This run uses the ASAP7 PDK with modified .lib files. The gates' delay, capacitance and power values were changed, so the results differ from those of the original ASAP7. The other PDK files (.lef, .gds, wire RC) are unchanged.

`config.mk`:
```
export PLATFORM = asap7
export DESIGN_NAME = irrigation_matrix_scanner
export DESIGN_NICKNAME = d
export VERILOG_FILES = /design/src/rtl/matrix_pkg.sv /design/src/rtl/half_column_rom.sv /design/src/rtl/irrigation_matrix_scanner.sv
export SDC_FILE = /design/constraint.sdc
export NUM_CORES = 1
export LEC_CHECK = 0
export BUFFER_PORTS_ARGS = -buffer_cell BUFx2_ASAP7_75t_R
export CORE_MARGIN = 0.75
export CORE_UTILIZATION = 40
export CORNER = TC
export DETAILED_ROUTE_END_ITERATION = 16
export HOLD_SLACK_MARGIN = 15.0
export PLACE_DENSITY_LB_ADDON = 0.15
export SLEW_MARGIN = 5
export SYNTH_ARGS = -nofsm -noshare
export SYNTH_HDL_FRONTEND = slang
export SYNTH_SLANG_ARGS = --single-unit
export TC_NLDM_LIB_FILES = /design/modified/asap7sc7p5t_AO_RVT_TT_nldm_211120.lib /design/modified/asap7sc7p5t_INVBUF_RVT_TT_nldm_220122.lib /design/modified/asap7sc7p5t_OA_RVT_TT_nldm_211120.lib /design/modified/asap7sc7p5t_SIMPLE_RVT_TT_nldm_211120.lib /design/modified/asap7sc7p5t_SEQ_RVT_TT_nldm_220123.lib
```
`constraint.sdc`:
```
# times in ps, capacitances in fF
create_clock -name clk -period 540 [get_ports clk]
set_clock_uncertainty 20 [all_clocks]
set_input_delay 108 -clock clk [delete_from_list [all_inputs] [get_ports clk]]
set_output_delay 108 -clock clk [all_outputs]
set_load 2 [all_outputs]
```
`src/rtl/matrix_pkg.sv`:
```
// Shared types and glyph tables for the irrigation status matrix.
// Pure declarations: no latency and no backpressure apply.
package matrix_pkg;

  typedef enum logic [1:0] {
    MODE_OFF       = 2'b00,
    MODE_SPRINKLER = 2'b01,
    MODE_DRIPPER   = 2'b10,
    MODE_ERROR     = 2'b11
  } mode_e;

  localparam int MATRIX_COLS = 5;
  localparam int MATRIX_ROWS = 7;
  localparam int HALF_COLS   = (MATRIX_COLS + 1) / 2;
  localparam int H_W         = (HALF_COLS > 1) ? $clog2(HALF_COLS) : 1;

  typedef logic [HALF_COLS-1:0][MATRIX_ROWS-1:0] img_t;

  // Concatenated as {h2, h1, h0}; bit 0 of each entry is the top row.
  localparam img_t IMG_OFF          = {7'h00, 7'h00, 7'h00};
  localparam img_t IMG_SPRINKLER_P0 = {7'h46, 7'h61, 7'h7F};
  localparam img_t IMG_DRIPPER_P0   = {7'h30, 7'h7C, 7'h7E};
  localparam img_t IMG_ERROR_P0     = {7'h14, 7'h22, 7'h41};
  localparam img_t IMG_SPRINKLER_P1 = {7'h40, 7'h60, 7'h78};
  localparam img_t IMG_DRIPPER_P1   = {7'h30, 7'h7C, 7'h7C};
  localparam img_t IMG_ERROR_P1     = {7'h00, 7'h00, 7'h00};

endpackage

```
`src/rtl/half_column_rom.sv`:
```
// Half-column glyph lookup by mode, |column - centre| and animation phase.
// Combinational (zero latency); no backpressure.
module half_column_rom
  import matrix_pkg::*;
(
  input  mode_e                  mode,
  input  logic [H_W-1:0]         h,
  input  logic                   phase,
  output logic [MATRIX_ROWS-1:0] row_data
);

  img_t img;

  always_comb begin
    img = IMG_OFF;
    case (mode)
      MODE_SPRINKLER: img = phase ? IMG_SPRINKLER_P1 : IMG_SPRINKLER_P0;
      MODE_DRIPPER:   img = phase ? IMG_DRIPPER_P1   : IMG_DRIPPER_P0;
      MODE_ERROR:     img = phase ? IMG_ERROR_P1     : IMG_ERROR_P0;
      default:        img = IMG_OFF;
    endcase
    row_data = (int'(h) < HALF_COLS) ? img[h] : '0;
  end

endmodule

```
`src/rtl/irrigation_matrix_scanner.sv`:
```
// Column-multiplexed LED matrix driver; col_sel/row_data are registered and change on a column tick.
// Modes are taken via valid/ready into one pending slot (ready low while full) and applied at frame wrap; IRRIGATION_MATRIX_ANIM_EN adds phase animation.
module irrigation_matrix_scanner
  import matrix_pkg::*;
#(
  parameter int COLS        = MATRIX_COLS,
  parameter int ROWS        = MATRIX_ROWS,
  parameter int SCAN_DIV    = 1000,
  parameter int ANIM_FRAMES = 25,
  parameter int ACTIVE_LOW  = 1
) (
  input  logic            clk,
  input  logic            rst_n,
  input  logic [1:0]      mode_in,
  input  logic            mode_valid,
  output logic            mode_ready,
  output logic [COLS-1:0] col_sel,
  output logic [ROWS-1:0] row_data,
  output logic            frame_start
);

  localparam int PW  = $clog2(SCAN_DIV);
  localparam int CW  = (COLS > 1) ? $clog2(COLS) : 1;
  localparam int MID = (COLS - 1) / 2;
  localparam logic [COLS-1:0] COL0    = COLS'(1);
  localparam logic [COLS-1:0] COL_INV = {COLS{ACTIVE_LOW != 0}};
  localparam logic [ROWS-1:0] ROW_INV = {ROWS{ACTIVE_LOW != 0}};

  if (SCAN_DIV < 2 || COLS % 2 != 1 || COLS != MATRIX_COLS || ROWS != MATRIX_ROWS || ANIM_FRAMES < 1)
  begin : g_param_check
    $error("irrigation_matrix_scanner: illegal parameterisation");
  end

  logic [PW-1:0]  pre_q;
  logic [CW-1:0]  col_q, col_nxt;
  logic [H_W-1:0] h_nxt;
  logic [ROWS-1:0] img;
  mode_e act_q, pend_q, mode_nxt;
  logic  pend_vld_q, tick, wrap, accept, phase_nxt;

  assign tick       = (pre_q == PW'(SCAN_DIV - 1));
  assign wrap       = tick && (col_q == CW'(COLS - 1));
  assign mode_ready = !pend_vld_q;
  assign accept     = mode_valid && mode_ready;
  assign col_nxt    = wrap ? '0 : col_q + 1'b1;

  // A pending mode wins at the wrap; otherwise a same-cycle acceptance goes straight to active.
  always_comb begin
    mode_nxt = act_q;
    if (wrap) begin
      if (pend_vld_q)  mode_nxt = pend_q;
      else if (accept) mode_nxt = mode_e'(mode_in);
    end
  end

  always_comb begin
    if (int'(col_nxt) >= MID) h_nxt = H_W'(int'(col_nxt) - MID);
    else                      h_nxt = H_W'(MID - int'(col_nxt));
  end

`ifdef IRRIGATION_MATRIX_ANIM_EN
  localparam int FW = (ANIM_FRAMES > 1) ? $clog2(ANIM_FRAMES) : 1;
  logic [FW-1:0] fcnt_q;
  logic          phase_q, restart;

  assign restart = (mode_nxt != act_q) || (fcnt_q == FW'(ANIM_FRAMES - 1));

  always_comb begin
    phase_nxt = phase_q;
    if (wrap) begin
      if (mode_nxt != act_q)                    phase_nxt = 1'b0;
      else if (fcnt_q == FW'(ANIM_FRAMES - 1))  phase_nxt = !phase_q;
    end
  end

  always_ff @(posedge clk or negedge rst_n) begin
    if (!rst_n) begin
      fcnt_q  <= '0;
      phase_q <= 1'b0;
    end else if (wrap) begin
      fcnt_q  <= restart ? '0 : fcnt_q + 1'b1;
      phase_q <= phase_nxt;
    end
  end
`else
  assign phase_nxt = 1'b0;
`endif

  half_column_rom u_rom (
    .mode     (mode_nxt),
    .h        (h_nxt),
    .phase    (phase_nxt),
    .row_data (img)
  );

  always_ff @(posedge clk or negedge rst_n) begin
    if (!rst_n) begin
      pre_q       <= '0;
      col_q       <= '0;
      act_q       <= MODE_OFF;
      pend_q      <= MODE_OFF;
      pend_vld_q  <= 1'b0;
      col_sel     <= COL0 ^ COL_INV;
      row_data    <= ROW_INV;
      frame_start <= 1'b0;
    end else begin
      pre_q       <= tick ? '0 : pre_q + 1'b1;
      frame_start <= wrap;
      if (tick) begin
        col_q    <= col_nxt;
        col_sel  <= (COL0 << col_nxt) ^ COL_INV;
        row_data <= img ^ ROW_INV;
      end
      if (wrap) begin
        act_q      <= mode_nxt;
        pend_vld_q <= 1'b0;
      end else if (accept) begin
        pend_q     <= mode_e'(mode_in);
        pend_vld_q <= 1'b1;
      end
    end
  end

endmodule

```
`asap7_excerpts/config.mk`:
```
# From asap7/config.mk (excerpt)
# A value set with ?= is a default, which the design's own settings replace.
export DONT_USE_CELLS          = *x1p*_ASAP7* *xp*_ASAP7*
export DONT_USE_CELLS          += SDF* ICG*
export PLACE_DENSITY ?= 0.60
export MIN_ROUTING_LAYER       ?= M2
export MIN_CLK_ROUTING_LAYER   ?= M4
export MAX_ROUTING_LAYER       ?= M7
```
`asap7_excerpts/tech.lef`:
```
# From asap7/lef/asap7_tech_1x_201209.lef (excerpt)
LAYER M1
  TYPE ROUTING ;
  DIRECTION VERTICAL ;
  PITCH 0.036 ;
  WIDTH 0.018 ;
END M1
LAYER M2
  TYPE ROUTING ;
  DIRECTION HORIZONTAL ;
  WIDTH 0.018 ;
  PITCH 0.045 0.036 ;
END M2
LAYER M3
  TYPE ROUTING ;
  DIRECTION VERTICAL ;
  PITCH 0.036 ;
  WIDTH 0.018 ;
END M3
LAYER M4
  TYPE ROUTING ;
  DIRECTION HORIZONTAL ;
  PITCH 0.048 ;
  WIDTH 0.024 ;
END M4
LAYER M5
  TYPE ROUTING ;
  DIRECTION VERTICAL ;
  PITCH 0.048 ;
  WIDTH 0.024 ;
END M5
LAYER M6
  TYPE ROUTING ;
  DIRECTION HORIZONTAL ;
  PITCH 0.064 ;
  WIDTH 0.032 ;
END M6
LAYER M7
  TYPE ROUTING ;
  DIRECTION VERTICAL ;
  PITCH 0.064 ;
  WIDTH 0.032 ;
  TYPE ROUTING ;
  DIRECTION VERTICAL ;
END M7
# From asap7/lef/asap7sc7p5t_28_R_1x_220121a.lef (excerpt)
SITE asap7sc7p5t
  CLASS CORE ;
  SIZE 0.054 BY 0.270 ;
END asap7sc7p5t
```
`asap7_excerpts/setRC.tcl`:
```
# From asap7/setRC.tcl (excerpt)
# kohm/um and fF/um, for estimates until the routed wires are extracted.
set_layer_rc -layer M2 -resistance 4.62311E-02 -capacitance 1.84542E-01
set_layer_rc -layer M3 -resistance 3.63251E-02 -capacitance 1.53955E-01
set_layer_rc -layer M4 -resistance 2.03083E-02 -capacitance 1.89434E-01
set_layer_rc -layer M5 -resistance 1.93005E-02 -capacitance 1.71593E-01
set_layer_rc -layer M6 -resistance 1.18619E-02 -capacitance 1.76146E-01
set_layer_rc -layer M7 -resistance 1.25311E-02 -capacitance 1.47030E-01
set_wire_rc -signal -resistance 3.23151E-02 -capacitance 1.73323E-01
set_wire_rc -clock -resistance 5.13971E-02 -capacitance 1.44549E-01
```
`asap7_excerpts/modified/cells.lib`:
```
/* modified .lib (not the original values) */
/* Excerpt of the modified library that the flow read. It holds, for a selection of cell families,
   the type with the most total area after synthesis of run 1. Some cells of the worst setup path
   after layout of run 1 are included. Some of that path's arcs have their delay table, with only
   the index points near the path's slews and loads. Where several tables fit an arc's edges, the
   slowest sets its delay; tables that set no delay on this path are left out. Further tables are
   examples, with their first few index points only. Units and nominal conditions, the same in each
   file, are given once. Everything else is left out. */
/* /design/modified/asap7sc7p5t_AO_RVT_TT_nldm_211120.lib (modified) */
library (asap7sc7p5t_AO_RVT_TT_nldm_211120) {
  delay_model : table_lookup;
  capacitive_load_unit (1,ff);
  leakage_power_unit : "1pW";
  time_unit : "1ps";
  voltage_unit : "1V";
  input_threshold_pct_fall : 50;
  input_threshold_pct_rise : 50;
  nom_voltage : 0.7;
  output_threshold_pct_fall : 50;
  output_threshold_pct_rise : 50;
  slew_lower_threshold_pct_fall : 10;
  slew_lower_threshold_pct_rise : 10;
  slew_upper_threshold_pct_fall : 90;
  slew_upper_threshold_pct_rise : 90;
  lu_table_template (delay_template_7x7_x1) {
    variable_1 : input_net_transition;
    variable_2 : total_output_net_capacitance;
  }
  cell (AO21x1_ASAP7_75t_R) {
    area : 0.08748;
    leakage_power () {
      value : 107.986;
    }
    pin (Y) {
      direction : output;
      function : "(A1 * A2) + (B)";
      max_capacitance : 46.08;
      timing () {
        related_pin : "A1";
        timing_sense : positive_unate;
        timing_type : combinational;
        cell_rise (delay_template_7x7_x1) {
          index_1 ("5, 10");
          index_2 ("0.72, 1.44");
          values ( \
            "15.8188, 18.9236", \
            "16.8699, 19.9732" \
          );
        }
      }
    }
    pin (A1) {
      direction : input;
      capacitance : 0.600507;
    }
    pin (A2) {
      direction : input;
      capacitance : 0.615622;
    }
    pin (B) {
      direction : input;
      capacitance : 0.616396;
    }
  }
}
/* /design/modified/asap7sc7p5t_INVBUF_RVT_TT_nldm_220122.lib (modified) */
library (asap7sc7p5t_INVBUF_RVT_TT_nldm_211120) {
  lu_table_template (delay_template_7x7_x1) {
    variable_1 : input_net_transition;
    variable_2 : total_output_net_capacitance;
  }
  power_lut_template (power_template_7x7_x1) {
    variable_1 : input_transition_time;
    variable_2 : total_output_net_capacitance;
  }
  cell (BUFx2_ASAP7_75t_R) {
    area : 0.0729;
    leakage_power () {
      value : 90.0412;
    }
    pin (Y) {
      direction : output;
      function : "A";
      max_capacitance : 92.16;
      timing () {
        related_pin : "A";
        timing_sense : positive_unate;
        timing_type : combinational;
        cell_rise (delay_template_7x7_x1) {
          index_1 ("5, 10");
          index_2 ("1.44, 2.88, 5.76");
          values ( \
            "16.9677, 20.2898, 26.2761", \
            "18.7488, 22.0011, 28.0971" \
          );
        }
      }
    }
    pin (A) {
      direction : input;
      capacitance : 0.534279;
    }
  }
  cell (INVx1_ASAP7_75t_R) {
    area : 0.04374;
    leakage_power () {
      value : 45.5313;
    }
    pin (Y) {
      direction : output;
      function : "!A";
      max_capacitance : 46.08;
      internal_power () {
        related_pin : "A";
        rise_power (power_template_7x7_x1) {
          index_1 ("5, 10");
          index_2 ("0.72, 1.44, 2.88");
          values ( \
            "0.0680826, 0.0698639, 0.0710674", \
            "0.0650927, 0.0667733, 0.0672879" \
          );
        }
      }
    }
    pin (A) {
      direction : input;
      capacitance : 0.725316;
    }
  }
  cell (INVx6_ASAP7_75t_R) {
    area : 0.11664;
    pin (Y) {
      direction : output;
      function : "!A";
      max_capacitance : 368.64;
      timing () {
        related_pin : "A";
        timing_sense : negative_unate;
        timing_type : combinational;
        cell_rise (delay_template_7x7_x1) {
          index_1 ("10, 20");
          index_2 ("5.76, 11.52");
          values ( \
            "10.3934, 14.6433", \
            "13.8325, 18.7221" \
          );
        }
      }
    }
    pin (A) {
      direction : input;
      capacitance : 4.07445;
    }
  }
}
/* /design/modified/asap7sc7p5t_OA_RVT_TT_nldm_211120.lib (modified) */
library (asap7sc7p5t_OA_RVT_TT_nldm_211120) {
  lu_table_template (delay_template_7x7_x1) {
    variable_1 : input_net_transition;
    variable_2 : total_output_net_capacitance;
  }
  power_lut_template (power_template_7x7_x1) {
    variable_1 : input_transition_time;
    variable_2 : total_output_net_capacitance;
  }
  cell (OA211x2_ASAP7_75t_R) {
    area : 0.11664;
    pin (Y) {
      direction : output;
      function : "(A1 * B * C) + (A2 * B * C)";
      max_capacitance : 92.16;
      timing () {
        related_pin : "C";
        timing_sense : positive_unate;
        timing_type : combinational;
        when : "(A1 * !A2 * B)";
        cell_rise (delay_template_7x7_x1) {
          index_1 ("10, 20, 40");
          index_2 ("1.44, 2.88");
          values ( \
            "22.3557, 25.6369", \
            "23.8251, 27.0993", \
            "26.3862, 29.6727" \
          );
        }
      }
    }
    pin (A1) {
      direction : input;
      capacitance : 0.488092;
    }
    pin (A2) {
      direction : input;
      capacitance : 0.516908;
    }
    pin (B) {
      direction : input;
      capacitance : 0.393812;
    }
    pin (C) {
      direction : input;
      capacitance : 0.404454;
    }
  }
  cell (OA21x2_ASAP7_75t_R) {
    area : 0.10206;
    leakage_power () {
      value : 103.137;
    }
    pin (Y) {
      direction : output;
      function : "(A1 * B) + (A2 * B)";
      max_capacitance : 92.16;
      internal_power () {
        related_pin : "B";
        when : "(!A1 * A2)";
        rise_power (power_template_7x7_x1) {
          index_1 ("5, 10, 20");
          index_2 ("1.44, 2.88, 5.76");
          values ( \
            "0.127008, 0.133145, 0.139372", \
            "0.1243, 0.130253, 0.136639", \
            "0.12124, 0.123996, 0.130932" \
          );
        }
      }
    }
    pin (A1) {
      direction : input;
      capacitance : 0.554684;
    }
    pin (A2) {
      direction : input;
      capacitance : 0.584891;
    }
    pin (B) {
      direction : input;
      capacitance : 0.572654;
    }
  }
}
/* /design/modified/asap7sc7p5t_SIMPLE_RVT_TT_nldm_211120.lib (modified) */
library (asap7sc7p5t_SIMPLE_RVT_TT_nldm_211120) {
  lu_table_template (delay_template_7x7_x1) {
    variable_1 : input_net_transition;
    variable_2 : total_output_net_capacitance;
  }
  cell (AND2x4_ASAP7_75t_R) {
    area : 0.1458;
    pin (Y) {
      direction : output;
      function : "(A * B)";
      max_capacitance : 184.32;
      timing () {
        related_pin : "B";
        timing_sense : positive_unate;
        timing_type : combinational;
        cell_fall (delay_template_7x7_x1) {
          index_1 ("40, 80");
          index_2 ("5.76, 11.52");
          values ( \
            "28.078, 32.6034", \
            "35.7969, 40.4854" \
          );
        }
      }
    }
    pin (A) {
      direction : input;
      capacitance : 0.961451;
    }
    pin (B) {
      direction : input;
      capacitance : 0.927232;
    }
  }
  cell (AND3x1_ASAP7_75t_R) {
    area : 0.08748;
    leakage_power () {
      value : 97.7372;
    }
    pin (Y) {
      direction : output;
      function : "(A * B * C)";
      max_capacitance : 46.08;
    }
    pin (A) {
      direction : input;
      capacitance : 0.55437;
    }
    pin (B) {
      direction : input;
      capacitance : 0.519834;
    }
    pin (C) {
      direction : input;
      capacitance : 0.519153;
    }
  }
  cell (NAND2x1_ASAP7_75t_R) {
    area : 0.08748;
    leakage_power () {
      value : 74.8131;
    }
    pin (Y) {
      direction : output;
      function : "(!A) + (!B)";
      max_capacitance : 46.08;
      timing () {
        related_pin : "A";
        timing_sense : negative_unate;
        timing_type : combinational;
        cell_rise (delay_template_7x7_x1) {
          index_1 ("5, 10, 20");
          index_2 ("0.72, 1.44");
          values ( \
            "11.8299, 15.2091", \
            "13.7854, 17.2756", \
            "17.9558, 21.3801" \
          );
        }
      }
    }
    pin (A) {
      direction : input;
      capacitance : 1.02979;
    }
    pin (B) {
      direction : input;
      capacitance : 1.02994;
    }
  }
  cell (NOR2x1_ASAP7_75t_R) {
    area : 0.08748;
    leakage_power () {
      value : 71.3946;
    }
    pin (Y) {
      direction : output;
      function : "(!A * !B)";
      max_capacitance : 46.08;
      timing () {
        related_pin : "A";
        timing_sense : negative_unate;
        timing_type : combinational;
        cell_rise (delay_template_7x7_x1) {
          index_1 ("5, 10, 20");
          index_2 ("0.72, 1.44, 2.88");
          values ( \
            "12.2499, 15.953, 23.2483", \
            "14.2345, 17.9669, 25.3", \
            "17.3855, 21.5386, 28.9111" \
          );
        }
      }
    }
    pin (A) {
      direction : input;
      capacitance : 1.39189;
    }
    pin (B) {
      direction : input;
      capacitance : 1.41388;
    }
  }
  cell (OR2x2_ASAP7_75t_R) {
    area : 0.08748;
    leakage_power () {
      value : 81.1004;
    }
    pin (Y) {
      direction : output;
      function : "(A) + (B)";
      max_capacitance : 92.16;
    }
    pin (A) {
      direction : input;
      capacitance : 0.597926;
    }
    pin (B) {
      direction : input;
      capacitance : 0.614502;
    }
  }
  cell (OR4x1_ASAP7_75t_R) {
    area : 0.10206;
    pin (Y) {
      direction : output;
      function : "(A) + (B) + (C) + (D)";
      max_capacitance : 46.08;
      timing () {
        related_pin : "B";
        timing_sense : positive_unate;
        timing_type : combinational;
        cell_fall (delay_template_7x7_x1) {
          index_1 ("10, 20, 40, 80, 160");
          index_2 ("0.72, 1.44, 2.88, 5.76, 11.52, 23.04");
          values ( \
            "48.0831, 53.6302, 62.5996, 77.6095, 104.431, 155.709", \
            "51.0494, 56.5817, 65.5501, 80.5717, 107.375, 158.698", \
            "57.3606, 62.8743, 71.8978, 86.9026, 113.646, 164.934", \
            "67.1703, 72.9799, 82.2659, 97.6911, 124.713, 176.053", \
            "82.4651, 88.5133, 98.1716, 113.784, 141.169, 193.225" \
          );
        }
      }
    }
    pin (A) {
      direction : input;
      capacitance : 0.703487;
    }
    pin (B) {
      direction : input;
      capacitance : 0.651189;
    }
    pin (C) {
      direction : input;
      capacitance : 0.646377;
    }
    pin (D) {
      direction : input;
      capacitance : 0.669334;
    }
  }
  cell (TIEHIx1_ASAP7_75t_R) {
    area : 0.04374;
    leakage_power () {
      value : 0.569941;
    }
    pin (H) {
      direction : output;
      function : "1";
    }
  }
  cell (XOR2x2_ASAP7_75t_R) {
    area : 0.16038;
    leakage_power () {
      value : 222.544;
    }
    pin (Y) {
      direction : output;
      function : "(A * !B) + (!A * B)";
      max_capacitance : 92.16;
      timing () {
        related_pin : "A";
        timing_sense : positive_unate;
        timing_type : combinational;
        when : "!B";
        cell_rise (delay_template_7x7_x1) {
          index_1 ("5, 10, 20");
          index_2 ("1.44, 2.88, 5.76");
          values ( \
            "17.9179, 20.9567, 26.1647", \
            "18.8562, 21.893, 27.1009", \
            "20.5961, 23.6186, 28.8084" \
          );
        }
      }
    }
    pin (A) {
      direction : input;
      capacitance : 0.976087;
    }
    pin (B) {
      direction : input;
      capacitance : 1.03035;
    }
  }
}
/* /design/modified/asap7sc7p5t_SEQ_RVT_TT_nldm_220123.lib (modified) */
library (asap7sc7p5t_SEQ_RVT_TT_nldm_220123) {
  lu_table_template (delay_template_7x7) {
    variable_1 : input_net_transition;
    variable_2 : total_output_net_capacitance;
  }
  power_lut_template (passive_power_template_7x1) {
    variable_1 : input_transition_time;
  }
  cell (DFFASRHQNx1_ASAP7_75t_R) {
    area : 0.37908;
    leakage_power () {
      value : 328.953;
    }
    pin (QN) {
      direction : output;
      function : "IQN";
      max_capacitance : 46.08;
      timing () {
        related_pin : "CLK";
        timing_sense : non_unate;
        timing_type : rising_edge;
        cell_fall (delay_template_7x7) {
          index_1 ("20, 40");
          index_2 ("2.88, 5.76, 11.52");
          values ( \
            "57.845, 68.5902, 85.8872", \
            "62.3791, 73.1275, 90.4368" \
          );
        }
      }
    }
    pin (CLK) {
      direction : input;
      capacitance : 0.578624;
      internal_power () {
        when : "(!D * !RESETN * !SETN * !QN)";
        rise_power (passive_power_template_7x1) {
          index_1 ("5, 10");
          values ( \
            "0.165549, 0.163747" \
          );
        }
      }
    }
    pin (D) {
      direction : input;
      capacitance : 0.702099;
    }
    pin (RESETN) {
      direction : input;
      capacitance : 0.924737;
    }
    pin (SETN) {
      direction : input;
      capacitance : 1.34931;
    }
    ff (IQN,IQNN) {
      clear : "!SETN";
      clocked_on : "CLK";
      next_state : "!D";
      preset : "!RESETN";
    }
  }
}
```
Results with the modified .lib:
# The excerpt's cells in the synthesized netlist of run 1
# synth_cell_usage
cell_type	count	area_um2
DFFASRHQNx1	31	11.751
INVx1	23	1.006
OA21x2	9	0.919
NAND2x1	10	0.875
XOR2x2	5	0.802
AND3x1	9	0.787
AO21x1	9	0.787
NOR2x1	9	0.787
OR2x2	8	0.700
OR4x1	6	0.612
OA211x2	5	0.583
BUFx2	5	0.364
AND2x4	1	0.146
INVx6	1	0.117
TIEHIx1	1	0.044
types not in the excerpt (14)	36	4.082
all cells	168	24.363

# Slew, load and delay along the final worst setup path of run 1
# Loads are pin plus wire capacitance. Wire resistance can move a delay away from a plain table lookup.
# layout_path_start
path_type	register to register
launch_clk_at_ps	51.1
# layout_arcs
cell_type	arc	edges	input_wire_delay_ps	in_slew_ps	fanout	load_fF	cell_delay_ps	out_arrival_ps
DFFASRHQNx1	CLK -> QN	rise -> fall	0.0	32.1	6	5.51	70.1	121.2
OR4x1	B -> Y	fall -> fall	0.6	45.5	2	2.16	68.7	190.5
OR4x1	B -> Y	fall -> fall	0.1	33.9	8	6.90	89.9	280.5
OR4x1	B -> Y	fall -> fall	0.7	78.0	4	3.79	86.5	367.7
AND2x4	B -> Y	fall -> fall	0.2	50.8	4	6.36	30.2	398.1
INVx6	A -> Y	fall -> rise	1.1	15.1	2	1.46	8.7	407.8
OR5x1	E -> Y	rise -> rise	0.1	7.3	1	0.48	25.5	433.4
OA211x2	C -> Y	rise -> rise	0.0	13.7	1	0.95	21.8	455.2
# layout_path_end
t_arrival_ps	455.3
required_time_ps	558.0
setup_slack_ps	102.7

Results with the modified .lib:
==> flow_summary.yaml, run 1 <==
sta:
  fmax_ghz: 2.29
  period_minus_slack_ps: 437
  hold_viol_final: 0
  fin_crit_sh_pct: 81.0
  slew_violations: 0
  rsz0062_at_grt: "false"
  slew_headroom_pct: 42.3
  setup_tns_ps: 0
  setup_viol: 0
  worst_slew_pin_slew_ps: 185
clocking:
  cts_buffer_depth: 2
  cts_made_buffers: 5
  htree_levels: 2
  clkTransAtPathRegs_ps: 33
  clkLatencyLatePin_ps: 52
  cts-root-buf: "BUFx2"
  cts_sinks: 31
  postCtsSetupRepairBufs: 0
  tritoncts: "built"
  postCtsHoldBufs: 0
  cts_resized: 0
die:
  rows: 28
  die_w_um: 9.30
  io_pins: 19
  core_um2: 58.8
  die_h_um: 9.30
  dieArea_um2: 86.6
  start_util_pct: 41.4
run_status:
  outcome: "finished, final reports clean"
critical_path:
  cp.required_ps: 558
  critPathLaunchType: "register"
  critPathArrivalTime_ps: 455
  cp-end-kind: "register"
  worst-setup-path-type: "register to register"
  worstRegToRegCells: 7
  cp_max_fo: 8
yosys:
  yosysSeqAreaShare_pct: 48.2
  synth_warnings: 1
  ys.flop_type: "DFFASRHQNx1"
  ys_async_sr_fraction_pct: 100
  syn_inst: 168
  ys_ff_latch: 31
  synth_area_um2: 24.4
  ys_types: 29
  syn_avg_cell_area_um2: 0.145
grt:
  gr-usage-m4_pct: 2.30
  gr-max-usage-layer: "M2"
  grt-ovfl-total: 0
  gr-usage-m3_pct: 13.4
  grt_max_degree: 32
  m2_usage_pct: 14.4
  grt_pass1_vias: 1590
  grt_pass1_wl_um: 732
  grtUsageTotal_pct: 6.65
worst_hold_path:
  hold_path_class: "register to register"
  hold_depth: 1
power:
  p_seq_share_pct: 38.9
  ir_worst_vdd_mv: 0.598
  cellPowerDensity_nw_per_um2: 2390
  switching_share_pct: 44.4
  internal_power_w: 0.0000384
  total_power_w: 0.0000692
  clockPowerShare_pct: 53.2
  p_switching_w: 0.0000307
  leakagePower_nw: 19.1
  combPwrFrac_pct: 7.9
flow_run:
  max_cap_viol_count: 0
placement:
  port_buffers: 18
  dpl.hpwl_um: 314
  gp_congestion: 0.518
finish:
  n_antenna_cell: 0
  drive_gt1_share_pct: 31.1
  utilization_pct: 49.2
  final_nets: 223
  final_cell_mix: "DFFASRHQNx1, TIEHIx1, INVx1, BUFx2, NAND2x1"
  area_delta_synth_final_pct: 18.6
drt:
  viasPerCell: 5.98
  wl_um: 422
  drcViolationCount: 0
  vias: 1645
  wl_per_cell_um: 1.53
  drtIter0Drc: 47
  first_pass_iters: 2
  ant_nets: 0
[worst max-delay path, cell delays in order (launching register included)]
cell         delay, ps
DFFASRHQNx1         70
OR4x1               69
OR4x1               90
OR4x1               86
AND2x4              30
INVx6                9
OR5x1               25
OA211x2             22
[synthesized netlist by cell type (2+ instances only)]
cell type / count / area, um2
OA21x2: 9 / 0.919
OR2x2: 8 / 0.700
XNOR2x2: 2 / 0.321
OR3x1: 8 / 0.700
AO22x1: 3 / 0.394
AND3x1: 9 / 0.787
AO21x1: 9 / 0.787
NOR2x1: 9 / 0.787
BUFx2: 5 / 0.365
OA22x2: 2 / 0.292
DFFASRHQNx1: 31 / 11.8
OA211x2: 5 / 0.583
AND4x1: 4 / 0.408
AOI21x1: 3 / 0.350
AND2x2: 5 / 0.437
INVx1: 23 / 1.01
XOR2x2: 5 / 0.802
OR4x1: 6 / 0.612
NAND2x1: 10 / 0.875
OAI21x1: 3 / 0.350
[cells by family after synthesis]
kind of cell | share of synthesized area, %
AND/OR/NAND/NOR | 23.3
flip-flops | 48.2
other | 0.180
buffers and inverters | 6.46
AO/OA/AOI/OAI | 17.2
XOR/XNOR | 4.61
[layer usage]
layer | share of wire [%] | up-vias | routed length, um
M1 | - | 635 | -
M2 | 41 | 922 | 172
M3 | 50 | 75 | 210
M4 | 6.6 | 13 | 28
M5 | 2.4 | 0 | 10
M6 | 0 | 0 | 0
M7 | 0 | - | 0
[power groups by stage]
stage / Clock (W) / Combinational (W) / Sequential [W]
after global placement: 0 / 0.00000543 / 0.0000279
after global routing: 0.0000405 / 0.00000597 / 0.0000269
after CTS: 0.0000380 / 0.00000547 / 0.0000269
final: 0.0000368 / 0.00000546 / 0.0000269
after detailed placement: 0 / 0.00000546 / 0.0000279
after floorplan: 0 / 0.00000302 / 0.0000278
[metrics by stage]
step / worst slack (ps) / std cells / hold slack, ps / cell area, um2
floorplan: 149 / 198 / 25.6 / 25.7
global placement: 112 / 267 / 27.0 / 28.3
detailed placement: 104 / 267 / 27.4 / 28.3
CTS: 103 / 275 / 27.4 / 28.9
global route: 92.7 / 275 / 28.2 / 28.9
finish: 103 / 275 / 27.0 / 28.9
[path summary, 6_finish.rpt]
check,start,slack [ps],endpoint
max,pre_q[5]$_DFF_PN0_,103,row_data[2]$_DFFE_PN1P_
min,col_sel[2]$_DFFE_PN1P_,27,col_sel[2]$_DFFE_PN1P_
max reg2reg,pre_q[5]$_DFF_PN0_,103,row_data[2]$_DFFE_PN1P_
min reg2reg,col_sel[2]$_DFFE_PN1P_,27,col_sel[2]$_DFFE_PN1P_
max in group asynchronous,rst_n,354,col_sel[3]$_DFFE_PN1P_
min in group asynchronous,rst_n,71,col_q[2]$_DFFE_PN0P_
[layout make-up]
type                            instances  area [um2]
Tie cell                               31        1.36
Multi-Input combinational cell        106        11.0
Sequential cell                        31        11.8
Fill cell                             316        29.9
Tap cell                               56        1.63
Clock inverter                          1      0.0729
Timing Repair Buffer                   19        1.40
Inverter                               24        1.12
Clock buffer                            7       0.569
[registers in the layout, indices dropped and copies added (netlist names)]
signal,flops
pend_q,2
pre_q,10
row_data,7
pend_vld_q,1
col_q,3
frame_start,1
act_q,2
col_sel,5
Note: power is estimated with default switching activity, not from simulation.
==> run 2, diff against run 1 <==
Clock period 540 ps to 388 ps, I/O delays scaled along.
Results with the modified .lib:
==> flow_summary.yaml, run 2 (synthesized netlist as in run 1, its figures left out) <==
die:
  io_pins: 19
  core_um2: 58.8
  rows: 28
  dieArea_um2: 86.6
  die_h_um: 9.30
  start_util_pct: 41.4
  die_w_um: 9.30
worst_hold_path:
  hold_path_class: "primary input to register"
  timing.hold.worst.start: "mode_in[1]"
  hold_depth: 2
  whs_endpoint: "pend_q[1]$_DFFE_PN0P_"
drt:
  vias: 1741
  wl_m2_um: 179
  m4_length_um: 33
  viasPerCell: 6.07
  route.m3.wl_um: 226
  ant_nets: 0
  first_pass_iters: 3
  wl_per_cell_um: 1.57
  wl_um: 451
  drtIter0Drc: 22
  drcViolationCount: 0
power:
  cellPowerDensity_nw_per_um2: 3370
  leakagePower_nw: 21.0
  total_power_w: 0.000101
  ir_worst_vdd_mv: 1.05
grt:
  grtUsageTotal_pct: 6.68
  grt_pass1_vias: 1627
  grt-ovfl-total: 0
  grt_pass1_wl_um: 740
  grt_max_degree: 32
clocking:
  cts_sinks: 31
  cts_made_buffers: 5
  tritoncts: "built"
  htree_levels: 2
  cts_buffer_depth: 2
  clkTransAtPathRegs_ps: 33
  clkLatencyLatePin_ps: 52
  cts-root-buf: "BUFx2"
sta:
  period_minus_slack_ps: 384
  setup_viol: 0
  slew_headroom_pct: 42.7
  worst_slew_pin_slew_ps: 183
  hold_viol_final: 0
  fin_crit_sh_pct: 99.0
  hold_ws_ps: 23.7
  fmax_ghz: 2.60
  slew_violations: 0
finish:
  final_cell_area_um2: 30.1
  final_nets: 235
  largestRegisters: "pre_q x10, row_data x7, col_sel x5"
  area_delta_synth_final_pct: 23.6
  utilization_pct: 51.2
  drive_gt1_share_pct: 35.1
  largest-register: "pre_q"
  final_cell_mix: "DFFASRHQNx1, TIEHIx1, BUFx2"
  n_antenna_cell: 0
  largest_reg_flops: 10
critical_path:
  critPathArrivalTime_ps: 400
  r2r_start: "pre_q[5]$_DFF_PN0_"
  r2r_setup_slack_ps: 4
  cp_max_fo: 4
  crit_start: "pre_q[5]$_DFF_PN0_"
  cp_slowest_cell: "OR4x1"
  r2r_end: "row_data[3]$_DFFE_PN1P_"
  crit_path_frequent_cell: "OR4x1"
  cp-end-kind: "register"
  cp_num_buf_inv: 0
  cp.required_ps: 404
  worstRegToRegCells: 6
  worst_path_dominant_cell_family: "simple AND/OR/NAND/NOR gates"
  critPathLaunchType: "register"
  critPathMaxStageDelay_ps: 74
  crit_chain: "OR4x1 > OR4x1 > OR4x1 > OA211x2 > AO21x1 > AOI22x1"
  worst-setup-path-type: "register to register"
placement:
  port_buffers: 18
  placed_cell_area_um2: 28.8
  dpl.hpwl_um: 324
  gp_congestion: 0.524
flow_run:
  max_cap_viol_count: 0
run_status:
  outcome: "finished, final reports clean"
## run 2: where the power goes
part	switching, W	internal, W	leakage [nW]
clock network	0.0000364	0.0000199	0.574
registers	0.000000321	0.0000371	5.62
logic	0.00000614	0.00000154	14.8
total	0.0000428	0.0000585	21.0
## run 2: through the flow
stage,worst slack (ps),setup TNS [ps],std cells
after floorplan,0.385,0,198
after global placement,12.8,0,273
after detailed placement,10.8,0,273
after CTS,6.56,0,281
after global routing,-1.22,-2.16,287
final,4.04,0,287
## run 2: cell type report
type                       count  area (um2)
fill                         322        28.7
sequential                    31        11.8
multi-input combinational    106        11.0
timing repair buffer          31        2.49
tap                           56        1.63
tie                           31        1.36
inverter                      24        1.14
clock buffer                   8       0.758
## run 2: per-layer routing
metal	global-route usage [%]	vias up	part of all wire (%)
M7	0	-	0
M3	13.3	82	50
M2	14.8	983	40
M1	-	659	-
M6	0	0	0
M4	2.49	17	7.3
M5	2.01	0	2.7
## run 2: worst max path at each step
stage,end,depth (start not counted)
after floorplan,row_data[3]$_DFFE_PN1P_,6
after global placement,row_data[3]$_DFFE_PN1P_,6
after detailed placement,row_data[4]$_DFFE_PN1P_,8
after CTS,row_data[4]$_DFFE_PN1P_,8
after global routing,row_data[3]$_DFFE_PN1P_,6
final,row_data[3]$_DFFE_PN1P_,6
## run 2: timing repair
action / 4_1_cts / 5_1_grt
hold buffers: 0 / 0
gates resized for setup: 0 / 1
endpoints found under the setup margin: 0 / 2
setup buffers: 0 / 5
==> run 3, diff against run 2 <==
--- a/config.mk
+++ b/config.mk
@@ -6,4 +6,5 @@
 export NUM_CORES = 1
 export LEC_CHECK = 0
+export ABC_AREA = 1
 export BUFFER_PORTS_ARGS = -buffer_cell BUFx2_ASAP7_75t_R
 export CORE_MARGIN = 0.75
==> constraint.sdc (replaced) <==
# times in ps, capacitances in fF
create_clock -name clk -period 388 [get_ports clk]
set_clock_uncertainty 20 [all_clocks]
set_input_delay 19.4 -clock clk [delete_from_list [all_inputs] [get_ports clk]]
set_output_delay 19.4 -clock clk [all_outputs]
set_load 2 [all_outputs]
Results with the modified .lib:
==> flow_summary.yaml, run 3 <==
run_status:
  outcome: "finished, final reports clean"
power:
  leakagePower_nw: 22.3
  cellPowerDensity_nw_per_um2: 3690
  ir_worst_vdd_mv: 1.54
sta:
  rsz0062_at_grt: "false"
  setup_viol: 0
  slew_headroom_pct: 64.9
  fmax_ghz: 3.01
  setup_tns_ps: 0
  period_minus_slack_ps: 333
  fin_crit_sh_pct: 85.7
  hold_viol_final: 0
  slew_violations: 0
  worst_slew_pin_slew_ps: 112
grt:
  grt_pass1_vias: 1687
  grt_max_degree: 21
  grt_pass1_wl_um: 754
  grtUsageTotal_pct: 6.75
  grt-ovfl-total: 0
yosys:
  synth.most_common_cell: "INVx1"
  ys_ff_latch: 31
  ys_types: 23
  ys_async_sr_fraction_pct: 100
  yosysTopAreaCell: "DFFASRHQNx1"
  syn_inst: 187
  synth_area_leaders: "DFFASRHQNx1, OAI21x1, INVx1"
  yosysSeqAreaShare_pct: 46.5
  synthTopCellsByCount: "INVx1, DFFASRHQNx1, AND2x2, OAI21x1, AND3x1"
  synth_area_um2: 25.3
  syn_avg_cell_area_um2: 0.135
  ys.flop_type: "DFFASRHQNx1"
  yosys.area.top_type_share_pct: 46.5
  synth_warnings: 1
drt:
  ant_nets: 0
  wl_per_cell_um: 1.43
  wl_m2_um: 194
  drtIter0Drc: 12
  drcViolationCount: 0
  m4_length_um: 29
  viasPerCell: 5.75
  vias: 1806
  wl_um: 448
  route.m3.wl_um: 210
  first_pass_iters: 3
critical_path:
  cp_slowest_cell: "DFFASRHQNx1"
  cp.required_ps: 407
  cp_max_fo: 8
  crit_chain: "INVx1 > AND4x1 > AND3x1 > INVx3 > OAI21x1 > INVx2 > OAI21x1 > NAND2x1 > AOI21x1"
  worst-setup-path-type: "register to register"
  cp-end-kind: "register"
  critPathLaunchType: "register"
  r2r_start: "pre_q[0]$_DFF_PN0_"
  crit_path_frequent_cell: "OAI21x1"
  critPathArrivalTime_ps: 352
  crit_start: "pre_q[0]$_DFF_PN0_"
  critPathMaxStageDelay_ps: 62
placement:
  gp_congestion: 0.540
  dpl.hpwl_um: 319
  port_buffers: 18
clocking:
  cts_sinks: 31
  cts-root-buf: "BUFx2"
  htree_levels: 2
  cts_buffer_depth: 2
  clkTransAtPathRegs_ps: 39
  postCtsSetupRepairBufs: 0
  tritoncts: "built"
  clkLatencyLatePin_ps: 53
  cts_made_buffers: 5
  cts_resized: 0
  postCtsHoldBufs: 16
die:
  start_util_pct: 40.7
  core_um2: 62.2
  dieArea_um2: 89.3
  io_pins: 19
  rows: 29
  die_w_um: 9.45
  die_h_um: 9.45
finish:
  largest_reg_flops: 10
  final_cell_mix: "BUFx2, INVx1, DFFASRHQNx1, TIEHIx1"
  largestRegisters: "pre_q x10, row_data x7, col_sel x5"
  final_nets: 260
  utilization_pct: 50.4
  n_antenna_cell: 0
  area_delta_synth_final_pct: 23.9
  mostFrequentLayoutCell: "BUFx2"
  drive_gt1_share_pct: 31.6
  largest-register: "pre_q"
worst_hold_path:
  timing.hold.worst.start: "mode_valid"
  hold_path_class: "primary input to register"
flow_run:
  max_cap_viol_count: 0
## run 3: cell types whose count changed after synthesis, sizes merged, moves of 3 or more
cell and delta:
AND2 +10, AND3 +5, AO22 -3, AOI21 +6
INV +19, NOR2 -4, OA211 -5, OAI21 +12
OR2 -8, OR3 -6, OR4 -6
## run 3: per-layer routing
metal / up-vias / GRT usage [%] / share of wire, %
M1: 699 / - / -
M2: 1020 / 16.0 / 43
M3: 69 / 12.6 / 47
M4: 18 / 2.59 / 6.5
M5: 0 / 1.94 / 3.1
M6: 0 / 0 / 0
M7: - / 0 / 0
## run 3: worst paths after layout
path / end / slack (ps) / cells after the start
worst min register to register: pre_q[0]$_DFF_PN0_ / 23 / 0
worst min-delay path: pend_vld_q$_DFFE_PN0P_ / 20 / 5
worst max register to register: row_data[6]$_DFFE_PN1P_ / 55 / 9
max in group asynchronous: row_data[4]$_DFFE_PN1P_ / 282 / 5
min in group asynchronous: pre_q[0]$_DFF_PN0_ / 25 / 5
worst max-delay path: row_data[6]$_DFFE_PN1P_ / 55 / 9
## run 3: cell families after synthesis
family                    count (synthesis)  share of synthesized area (%)
xor gates and xnor gates                  4                           2.54
AOI/OAI and AO/OA                        50                           21.8
other                                     1                          0.173
DFF                                      31                           46.5
and+or+nand+nor                          54                           19.3
buffers and inverters                    47                           9.80
## run 3: layout make-up
cell class	count	area [um2]
Inverter	43	2.04
Tap cell	58	1.69
Clock buffer	7	0.831
Timing Repair Buffer	35	2.57
Clock inverter	1	0.0729
Fill cell	357	30.8
Multi-Input combinational cell	108	11.0
Sequential cell	31	11.8
Tie cell	31	1.36
## run 3: stage by stage
step                hold slack, ps  cell area, um2  worst slack [ps]  instances  power [W]
finish                        20.0            31.3              55.4        314   0.000116
global route                  17.1            31.3              46.2        314   0.000121
global placement              23.1            29.3              69.0        290  0.0000499
CTS                           17.8            31.3              56.6        314   0.000117
floorplan                    -21.9            26.6              86.6        217  0.0000462
detailed placement            24.0            29.3              62.7        290  0.0000499
## run 3: worst max-delay path, delay by kind of cell (launching register included)
| family | cells | cell delay [ps] |
|---|---|---|
| buffers and inverters | 3 | 57 |
| and+or+nand+nor | 3 | 114 |
| DFF | 1 | 62 |
| AOI/OAI and AO/OA | 3 | 61 |
## run 3: where the power goes
part            total, W  leakage, nW  internal [W]  switching [W]
Combinational  0.0000114         15.7    0.00000351     0.00000786
Clock          0.0000650        0.766     0.0000244      0.0000406
Sequential     0.0000393         5.78     0.0000386    0.000000771
Total           0.000116         22.3     0.0000665      0.0000492
